--- config.mk ---
export PLATFORM = ihp-sg13g2
export DESIGN_NAME = adder_fu_sched
export DESIGN_NICKNAME = d
export VERILOG_FILES = /design/src/rtl/adder_fu_sched_pkg.sv /design/src/rtl/adder_fu_sched_rr_arbiter.sv /design/src/rtl/adder_fu_sched.sv
export SDC_FILE = /design/constraint.sdc
export NUM_CORES = 1
export LEC_CHECK = 0
export ABC_AREA = 0
export BUFFER_PORTS_ARGS = -buffer_cell sg13g2_buf_2
export CORE_AREA = 20 20 253 256
export CTS_BUF_LIST = sg13g2_buf_4 sg13g2_buf_8 sg13g2_buf_16
export CTS_CLUSTER_DIAMETER = 60
export DETAILED_ROUTE_END_ITERATION = 7
export DIE_AREA = 0 0 273 276
export GPL_ROUTABILITY_DRIVEN = 0
export GPL_TIMING_DRIVEN = 1
export PLACE_DENSITY_LB_ADDON = 0.2
export SETUP_SLACK_MARGIN = 0.3
export SLEW_MARGIN = 20
export SYNTH_ARGS = -nofsm -noshare
export SYNTH_HDL_FRONTEND = slang
export SYNTH_SLANG_ARGS = --single-unit
--- constraint.sdc ---
create_clock -name clk -period 1.95 [get_ports clk]
set_clock_uncertainty 0.05 [all_clocks]
set_input_delay 0.195 -clock clk [delete_from_list [all_inputs] [get_ports clk]]
set_output_delay 0.195 -clock clk [all_outputs]
set_load 0.01 [all_outputs]
--- src/rtl/adder_fu_sched_pkg.sv ---
// Shared types and helpers for the adder functional-unit scheduler.
package adder_fu_sched_pkg;

    typedef enum logic [1:0] {
        MODE_4X16    = 2'd0,
        MODE_2X32    = 2'd1,
        MODE_ILLEGAL = 2'd2,
        MODE_1X64    = 2'd3
    } fu_mode_e;

    typedef enum logic [1:0] {
        IDLE = 2'd0,
        WAIT = 2'd1,
        RESP = 2'd2
    } sched_state_e;

    localparam int unsigned NUM_LANES    = 4;
    localparam int unsigned NUM_OPERANDS = 8;
    localparam int unsigned CNT_W        = 8;

    function automatic int unsigned mode_latency(fu_mode_e mode, int unsigned l16,
                                                 int unsigned l32, int unsigned l64);
        case (mode)
            MODE_4X16: return l16;
            MODE_2X32: return l32;
            MODE_1X64: return l64;
            default:   return 1;
        endcase
    endfunction

    function automatic logic mode_legal(fu_mode_e mode);
        return mode != MODE_ILLEGAL;
    endfunction

endpackage

--- src/rtl/adder_fu_sched_rr_arbiter.sv ---
// Combinational round-robin arbiter: first requester at or after ptr wins.
module rr_arbiter #(
    parameter int unsigned N = 4
) (
    input  logic [N-1:0]         req,
    input  logic [$clog2(N)-1:0] ptr,
    output logic [N-1:0]         grant,
    output logic [$clog2(N)-1:0] grant_idx,
    output logic                 any
);

    localparam int unsigned IW = $clog2(N);

    logic [IW:0] idx;

    always_comb begin
        grant     = '0;
        grant_idx = '0;
        any       = 1'b0;
        idx       = '0;
        for (int unsigned i = 0; i < N; i++) begin
            // ptr < N, so ptr + i needs at most one wrap
            idx = (IW+1)'(ptr) + (IW+1)'(i);
            if (idx >= (IW+1)'(N)) begin
                idx = idx - (IW+1)'(N);
            end
            if (!any && req[idx[IW-1:0]]) begin
                grant[idx[IW-1:0]] = 1'b1;
                grant_idx          = idx[IW-1:0];
                any                = 1'b1;
            end
        end
    end

endmodule

--- src/rtl/adder_fu_sched.sv ---
// Shares one adder FU among NUM_REQ requesters; one op in flight, tagged response.
module adder_fu_sched
    import adder_fu_sched_pkg::*;
#(
    parameter int unsigned NUM_REQ  = 4,
    parameter int unsigned WIDTH    = 16,
    parameter int unsigned LAT_4X16 = 2,
    parameter int unsigned LAT_2X32 = 3,
    parameter int unsigned LAT_1X64 = 5
) (
    input  logic                                           clk,
    input  logic                                           reset,
    input  logic [NUM_REQ-1:0]                             req_valid,
    output logic [NUM_REQ-1:0]                             req_ready,
    input  logic [NUM_REQ-1:0][1:0]                        req_mode,
    input  logic [NUM_REQ-1:0][NUM_OPERANDS-1:0][WIDTH-1:0] req_operands,
    output logic                                           rsp_valid,
    input  logic                                           rsp_ready,
    output logic [$clog2(NUM_REQ)-1:0]                     rsp_id,
    output logic [NUM_LANES-1:0][WIDTH-1:0]                rsp_sum,
    output logic                                           rsp_carry,
    output logic                                           rsp_err,
    output logic [NUM_OPERANDS-1:0][WIDTH-1:0]             fu_inputs,
    output logic [1:0]                                     fu_config,
    output logic                                           fu_on_off,
    input  logic [NUM_LANES-1:0][WIDTH-1:0]                fu_outputs,
    input  logic                                           fu_carry_out
);

    localparam int unsigned IW = $clog2(NUM_REQ);

    sched_state_e                          state_q, state_d;
    logic [IW-1:0]                         rr_q, rr_d;
    logic [CNT_W-1:0]                      cnt_q, cnt_d;
    logic [NUM_OPERANDS-1:0][WIDTH-1:0]    fu_inputs_q, fu_inputs_d;
    logic [1:0]                            fu_config_q, fu_config_d;
    logic                                  fu_on_off_q, fu_on_off_d;
    logic                                  rsp_valid_q, rsp_valid_d;
    logic [IW-1:0]                         rsp_id_q, rsp_id_d;
    logic [NUM_LANES-1:0][WIDTH-1:0]       rsp_sum_q, rsp_sum_d;
    logic                                  rsp_carry_q, rsp_carry_d;
    logic                                  rsp_err_q, rsp_err_d;

    logic [NUM_REQ-1:0] arb_grant;
    logic [IW-1:0]      arb_idx;
    logic               arb_any;
    logic               accept;
    fu_mode_e           sel_mode;

    rr_arbiter #(.N(NUM_REQ)) u_arb (
        .req       (req_valid),
        .ptr       (rr_q),
        .grant     (arb_grant),
        .grant_idx (arb_idx),
        .any       (arb_any)
    );

    // Grant is only offered while idle and out of reset
    assign req_ready = (state_q == IDLE && reset) ? arb_grant : '0;
    assign accept    = arb_any && state_q == IDLE && reset;

    always_comb begin
        state_d     = state_q;
        rr_d        = rr_q;
        cnt_d       = cnt_q;
        fu_inputs_d = fu_inputs_q;
        fu_config_d = fu_config_q;
        rsp_id_d    = rsp_id_q;
        rsp_sum_d   = rsp_sum_q;
        rsp_carry_d = rsp_carry_q;
        rsp_err_d   = rsp_err_q;
        sel_mode    = fu_mode_e'(req_mode[arb_idx]);

        case (state_q)
            IDLE: begin
                if (accept) begin
                    rr_d     = (arb_idx == IW'(NUM_REQ - 1)) ? '0 : arb_idx + IW'(1);
                    rsp_id_d = arb_idx;
                    if (mode_legal(sel_mode)) begin
                        fu_inputs_d = req_operands[arb_idx];
                        fu_config_d = req_mode[arb_idx];
                        cnt_d       = CNT_W'(mode_latency(sel_mode, LAT_4X16, LAT_2X32,
                                                          LAT_1X64) - 1);
                        state_d     = WAIT;
                    end else begin
                        rsp_sum_d   = '0;
                        rsp_carry_d = 1'b0;
                        rsp_err_d   = 1'b1;
                        state_d     = RESP;
                    end
                end
            end
            WAIT: begin
                if (cnt_q == '0) begin
                    rsp_sum_d   = fu_outputs;
                    rsp_carry_d = fu_carry_out;
                    rsp_err_d   = 1'b0;
                    state_d     = RESP;
                end else begin
                    cnt_d = cnt_q - CNT_W'(1);
                end
            end
            RESP: begin
                if (rsp_ready) begin
                    state_d = IDLE;
                end
            end
            default: state_d = IDLE;
        endcase

        fu_on_off_d = (state_d == WAIT);
        rsp_valid_d = (state_d == RESP);
    end

    always_ff @(posedge clk or negedge reset) begin
        if (!reset) begin
            state_q     <= IDLE;
            rr_q        <= '0;
            cnt_q       <= '0;
            fu_inputs_q <= '0;
            fu_config_q <= '0;
            fu_on_off_q <= 1'b0;
            rsp_valid_q <= 1'b0;
            rsp_id_q    <= '0;
            rsp_sum_q   <= '0;
            rsp_carry_q <= 1'b0;
            rsp_err_q   <= 1'b0;
        end else begin
            state_q     <= state_d;
            rr_q        <= rr_d;
            cnt_q       <= cnt_d;
            fu_inputs_q <= fu_inputs_d;
            fu_config_q <= fu_config_d;
            fu_on_off_q <= fu_on_off_d;
            rsp_valid_q <= rsp_valid_d;
            rsp_id_q    <= rsp_id_d;
            rsp_sum_q   <= rsp_sum_d;
            rsp_carry_q <= rsp_carry_d;
            rsp_err_q   <= rsp_err_d;
        end
    end

    assign fu_inputs = fu_inputs_q;
    assign fu_config = fu_config_q;
    assign fu_on_off = fu_on_off_q;
    assign rsp_valid = rsp_valid_q;
    assign rsp_id    = rsp_id_q;
    assign rsp_sum   = rsp_sum_q;
    assign rsp_carry = rsp_carry_q;
    assign rsp_err   = rsp_err_q;

endmodule

==> results of run 1 <==
report_power, final:
group	switching, mW	internal, mW
combinational	3.75	5.91
clock	1.37	2.99
sequential	0.703	8.55
flip-flops by register name, summed over array words and instances (netlist names):
name / flops
rsp_valid: 1
state_q: 1
cnt_q: 8
rsp_carry: 1
rsp_id: 2
rsp_sum: 64
rr_q: 2
fu_config: 2
fu_inputs: 128
rsp_err: 1
worst paths after layout:
kind / end / slack (ns)
min: rsp_valid$_DFF_PN0_ / 0.09
max reg2reg: fu_inputs[89]$_DFFE_PN0P_ / 0.14
max: fu_inputs[89]$_DFFE_PN0P_ / 0.14
max in group asynchronous: rsp_sum[13]$_DFFE_PN0P_ / 0.55
min reg2reg: cnt_q[7]$_DFFE_PN0P_ / 0.24
min in group asynchronous: fu_inputs[25]$_DFFE_PN0P_ / 0.16
through the flow:
| stage | cell area, µm² | setup slack [ns] | cells | total power [mW] |
|---|---|---|---|---|
| 2_1_floorplan | 21510 | 0.3035 | 773 | 15.09 |
| 3_3_place_gp | 28850 | -0.001082 | 1642 | 18.06 |
| 3_5_place_dp | 28860 | -0.1956 | 1644 | 18.12 |
| 4_1_cts | 31260 | 0.1300 | 1717 | 22.88 |
| 5_1_grt | 32020 | 0.007597 | 1737 | 24.17 |
| 6_report | 32020 | 0.1369 | 1737 | 23.28 |
placed cells by master (no fill, tap or decap), types with 4 or more instances in the layout:
master / count
mux2_1: 193
nand2b_1: 10
nand2_1: 7
inv_2: 5
o21ai_1: 14
nor4_1: 4
dfrbpq_1: 208
buf_8: 48
mux4_1: 131
and2_1: 70
inv_1: 19
nor2b_1: 4
nor2_1: 7
buf_2: 831
buf_4: 10
a21oi_1: 7
buf_16: 48
a22oi_1: 6
buf_1: 90
final cells by class:
type	instances	area share
multi-input cells	475	0.3100
clock inverters	6	0.001190
inverters	19	0.003740
repair buffers	980	0.3066
clock buffers	47	0.05706
flip-flops and latches	210	0.3214
cells by family after synthesis:
logic type             Yosys count
AND/OR/NAND/NOR                120
multiplexers                   324
buffers and inverters           88
AO/OA/AOI/OAI                   31
flip-flops                     210
tightest hold or removal path: stages:
cell and delay [ns]:
buf_2 0.06, nor3_1 0.03, or2_1 0.10
what timing repair did:
item / 4_1_cts / 5_1_grt
setup buffers: 20 / 20
pin swaps: 3 / 6
gates resized for setup: 79 / 55
setup endpoints to repair: 204 / 204
metal layers:
metal,track usage,part of all wire,vias to the layer above
Metal1,-,-,5170
Metal2,0.2600,0.47,4864
Metal3,0.2215,0.51,161
Metal4,0.003324,0.017,2
Metal5,0.0004620,0.00097,-
==> run metrics, run 1 <==
status=complete, no violations; post-route ant nets=0; first-pass GRT wire length=98,830 µm; die width=273 µm; worst vdd ir=9.510 mV; P&R area growth vs syn=48.89%; Tap Count=0; fmax=0.5516 GHz; pins over their fanout limit=0; initial antenna violation count=0; final net count=2,317; Metal4 routed WL=1252 µm; share of the synthesized area in the top cell type=0.4783; length in cells of the worst reg-to-reg path=12; area leader, netlist=dfrbpq_1; row count=61; Crit. Startpoint=rr_q[0]$_DFFE_PN0P_; CTS tree=done; top-count cell post-synth=dfrbpq_1; Worst Path Required=2.08 ns; FF/Latch Area=10,290 µm²; CTS Root Cell=buf_8; Pleak=1648 nW; Crit. End Element=flop; Mapped Cells=773; Core Area=53,680 µm²; Syn Area/Cell=27.82 µm²; port buffer count=795; Initial Utilization=0.4007; RSZ-0062 raised after global routing=yes; Critical Path Fanout Max=8; Skew-Pair Late Insertion Delay=0.29 ns; Min-Delay Path Class=in2reg; total wire length=73,560 µm; All-Layer GR Usage=0.1207; Worst Path Buf+Inv=7; Total Neg Setup Slack=0 ns; Arr. time, crit path=1.94 ns; post-route minimum period=1.813 ns; Longest Clk Path Bufs=3; routed wl Metal3=37,360 µm; post-route clock period utilization=0.9298; WL Metal2=34,870 µm; Netlist cell types=30; ant diodes=0; Post-synth top cells=210 x dfrbpq_1, 193 x mux2_1, 131 x mux4_1, 71 x and2_1, 33 x buf_1; synth top area cells=dfrbpq_1 48%, mux4_1 23%, mux2_1 16%; gr ovfl total=0; Syn Nets=1,365; critical path, cell by cell=buf_1, nand2_1, o21ai_1, nand2b_1, buf_2, buf_8, buf_16, buf_8, buf_4, buf_4, mux4_1, mux2_1; number of synthesis warnings=1; Hold Path Depth=3; area of the multi-input gates=9927 µm²; post-synthesis compound-gate area fraction=0.01450; Yosys reg bits=210; xor/xnor share of the synthesized area=0; pwr dens=726.9 nW/µm²; ys flop type=dfrbpq_1; Hold WS=0.09296 ns; largest family of logic cells by synthesized area=multiplexers; Max Cap Viol=0; Slew Viols, Final=0; # fillers=2,708; Max-slew headroom=0.8792; final setup vio count=0; Synth Cell Area=21,510 µm²; Util after Layout=0.5966; clock slew at reported path FFs=0.02 ns; H-tree depth=3; sequential share of the synthesized area=0.4783; DIE HEIGHT=276 µm; cell at the slowest stage of the critical path=mux4_1; Worst setup SP type=flop; FF-to-FF Start=rr_q[0]$_DFFE_PN0P_; Slew @ Worst Pin=0.3029 ns; Final Hold Viols=0; wire per inst=42.35 µm; total CTS buffers=39; simple-gate share of the synthesized area=0.05163; WP depth=12; fraction of layout cells with a size suffix above 1=0.5475; DRC=0; Die ar.=75,350 µm²; Ports=796; clk sinks=210; CP top delay family=buffers and inverters; largest net degree at the start of global routing=9; Vias/cell=5.870; Final HPWL DP=63,510 µm; CP max stage delay=0.28 ns; vias=10,197; multiplexer share of the synthesized area=0.3949; Hold Startpoint=rsp_ready; Iteration-0 DRC Markers=444; WS Path Type=reg2reg; Post-CTS Hold Buffers=0; vias in the first global route=11,430; DRT Pass-1 Iters=4
Note: power is estimated with default switching activity, not from simulation.
==> run 2, diff against run 1 <==
--- a/config.mk
+++ b/config.mk
@@ -7,11 +7,11 @@
 export LEC_CHECK = 0
 export ABC_AREA = 0
 export BUFFER_PORTS_ARGS = -buffer_cell sg13g2_buf_2
-export CORE_AREA = 20 20 253 256
+export CORE_AREA = 18 18 251 254
 export CTS_BUF_LIST = sg13g2_buf_4 sg13g2_buf_8 sg13g2_buf_16
 export CTS_CLUSTER_DIAMETER = 60
 export DETAILED_ROUTE_END_ITERATION = 7
-export DIE_AREA = 0 0 273 276
+export DIE_AREA = 0 0 269 272
 export GPL_ROUTABILITY_DRIVEN = 0
 export GPL_TIMING_DRIVEN = 1
 export PLACE_DENSITY_LB_ADDON = 0.2
==> run 2 against run 1 <==
Against the previous run: core utilization down 0.34 points; critical path type unchanged; largest power group unchanged; register-to-register slack worse by 0.03 ns; sequential power about the same; die area down 2.9%; sequential share of layout area down 0.27 points; final cell count up 0.40%; flip-flop and latch count unchanged; highest routed layer unchanged.
==> run metrics, run 2 (synthesis gave the netlist of run 1 again) <==
Final Hold Viols=0 (unchanged); Core Area=54,450 µm² (+1.4%); CTS Root Cell=buf_8; Slew @ Worst Pin=0.2629 ns (-0.04002 ns); DIE HEIGHT=272 µm (-1.4%); Ports=796 (unchanged); Max Cap Viol=0 (unchanged); die width=269 µm (-1.5%); Final HPWL DP=60,750 µm (-4.3%); Worst setup SP type=flop; cell at the slowest stage of the critical path=dfrbpq_2; vias in the first global route=11,472 (+0.37%); commonest cells after routing, fill and taps aside=818 x buf_2, 208 x dfrbpq_1, 193 x mux2_1; All-Layer GR Usage=0.1208 (about the same); Worst Path Buf+Inv=7 (unchanged); post-route clock period utilization=0.9430 (+0.01325); Arr. time, crit path=1.96 ns (+0.02 ns); largest net degree at the start of global routing=9 (unchanged); initial antenna violation count=0 (unchanged); critical path, cell by cell=buf_8, nor2b_2, a21oi_1, a221oi_1, buf_2, mux4_1, buf_1, o21ai_1, buf_2, buf_16, buf_1, buf_8, mux2_1; ant diodes=0 (unchanged); Crit. End Element=flop; max reg flops=128 (unchanged); clock slew at reported path FFs=0.03 ns (about the same); Min-Delay Path Class=in2reg; DP Cell Count=1,646 (+0.12%); first-pass GRT wire length=96,620 µm (-2.2%); most common cell after layout, fill and taps aside=buf_2; fmax=0.5438 GHz (-1.4%); Post-CTS Hold Buffers=0 (unchanged); Max-slew headroom=0.8952 (+0.01596); WS Path Type=reg2reg; pins over their fanout limit=0 (unchanged); worst vdd ir=8.576 mV (-9.8%); CTS tree=done; Initial Utilization=0.3950 (-0.005648); Longest Clk Path Bufs=3 (unchanged); DRT Pass-1 Iters=4 (unchanged); port buffer count=795 (unchanged); wire per inst=40.56 µm (-4.2%); final setup vio count=0 (unchanged); clk sinks=210 (unchanged); CP max stage delay=0.22 ns (-0.06 ns); Total Neg Setup Slack=0 ns (unchanged); Worst Path Required=2.07 ns (about the same); Slew Viols, Final=0 (unchanged); vias=10,189 (-0.078%); Pleak=1697 nW (+2.9%); DRC=0 (unchanged); Final Instance Count excl. Fillers=1,744 (+0.40%); total CTS buffers=40 (+2.6%); fraction of layout cells with a size suffix above 1=0.5390 (-0.008505); Critical Path Fanout Max=7 (-1); RSZ-0062 raised after global routing=yes; gr ovfl total=0 (unchanged); CP top delay family=buffers and inverters; Die ar.=73,170 µm² (-2.9%); post-route minimum period=1.839 ns (+0.02584 ns); post-route ant nets=0 (unchanged); status=complete, no violations; H-tree depth=3 (unchanged); row count=62 (+1.6%); P&R area growth vs syn=50.15%; Skew-Pair Late Insertion Delay=0.29 ns (about the same); Iteration-0 DRC Markers=459 (+3.4%); pwr dens=723.8 nW/µm² (-0.43%); final net count=2,326 (+0.39%); Vias/cell=5.842 (-0.48%); Tap Count=0 (unchanged); total wire length=70,740 µm (-3.8%)
[run 2: layout make-up]
cell class,count,area [µm²]
Clock buffer,45,1802
Clock inverter,7,48.99
Fill cell,2728,22150
Inverter,19,107.1
Multi-Input combinational cell,475,9932
Sequential cell,210,10290
Timing Repair Buffer,988,10110
[run 2: metal layers]
metal / wire length [µm] / global-route usage / vias up
Metal5: 71 / 0 / -
Metal4: 1283 / 0.002444 / 4
Metal3: 35480 / 0.2184 / 171
Metal2: 33910 / 0.2667 / 4806
Metal1: - / - / 5208
[run 2: per-stage QoR]
stage               setup WS, ns  hold slack (ns)  power [mW]    util  area, µm²
floorplan                 0.3035           0.2053       15.09       -      21510
global placement         0.08909           0.2264       18.14  0.5328      29010
detailed placement       0.05432           0.2274       18.20  0.5328      29010
CTS                       0.1823          0.03895       23.38  0.5908      32170
global route             0.01853          0.03984       24.33  0.5931      32290
finish                    0.1111          0.06264       23.37  0.5931      32290
[run 2: timing repair]
item | 4_1_cts | 5_1_grt
endpoints found under the hold margin | 0 | 0
endpoints found under the setup margin | 204 | 207
pin swaps | 5 | 4
setup buffers | 35 | 11
gates resized for setup | 95 | 6
[run 2: tightest hold or removal path, delay by kind of cell]
family,cells,cell delay (ns)
and+or+nand+nor,2,0.12
buffers and inverters,1,0.05
[run 2: where the power goes]
group          internal, mW  switching (mW)  total, mW
Clock                  2.96            1.38       4.33
Combinational          6.04            3.73       9.77
Sequential             8.55           0.715       9.27
Total                  17.6            5.82       23.4
[run 2: final timing paths]
check                                     startpoint                    endpoint  slack (ns)  cells after the start
worst max register to register   rr_q[1]$_DFFE_PN0P_  fu_inputs[118]$_DFFE_PN0P_        0.11                     13
min in group asynchronous                      reset   fu_inputs[86]$_DFFE_PN0P_        0.14                      1
worst max-delay path             rr_q[1]$_DFFE_PN0P_  fu_inputs[118]$_DFFE_PN0P_        0.11                     13
max in group asynchronous                      reset   fu_inputs[60]$_DFFE_PN0P_        0.63                      6
worst min register to register  cnt_q[7]$_DFFE_PN0P_        cnt_q[7]$_DFFE_PN0P_        0.24                      2
worst min-delay path                       rsp_ready         rsp_valid$_DFF_PN0_        0.06                      3
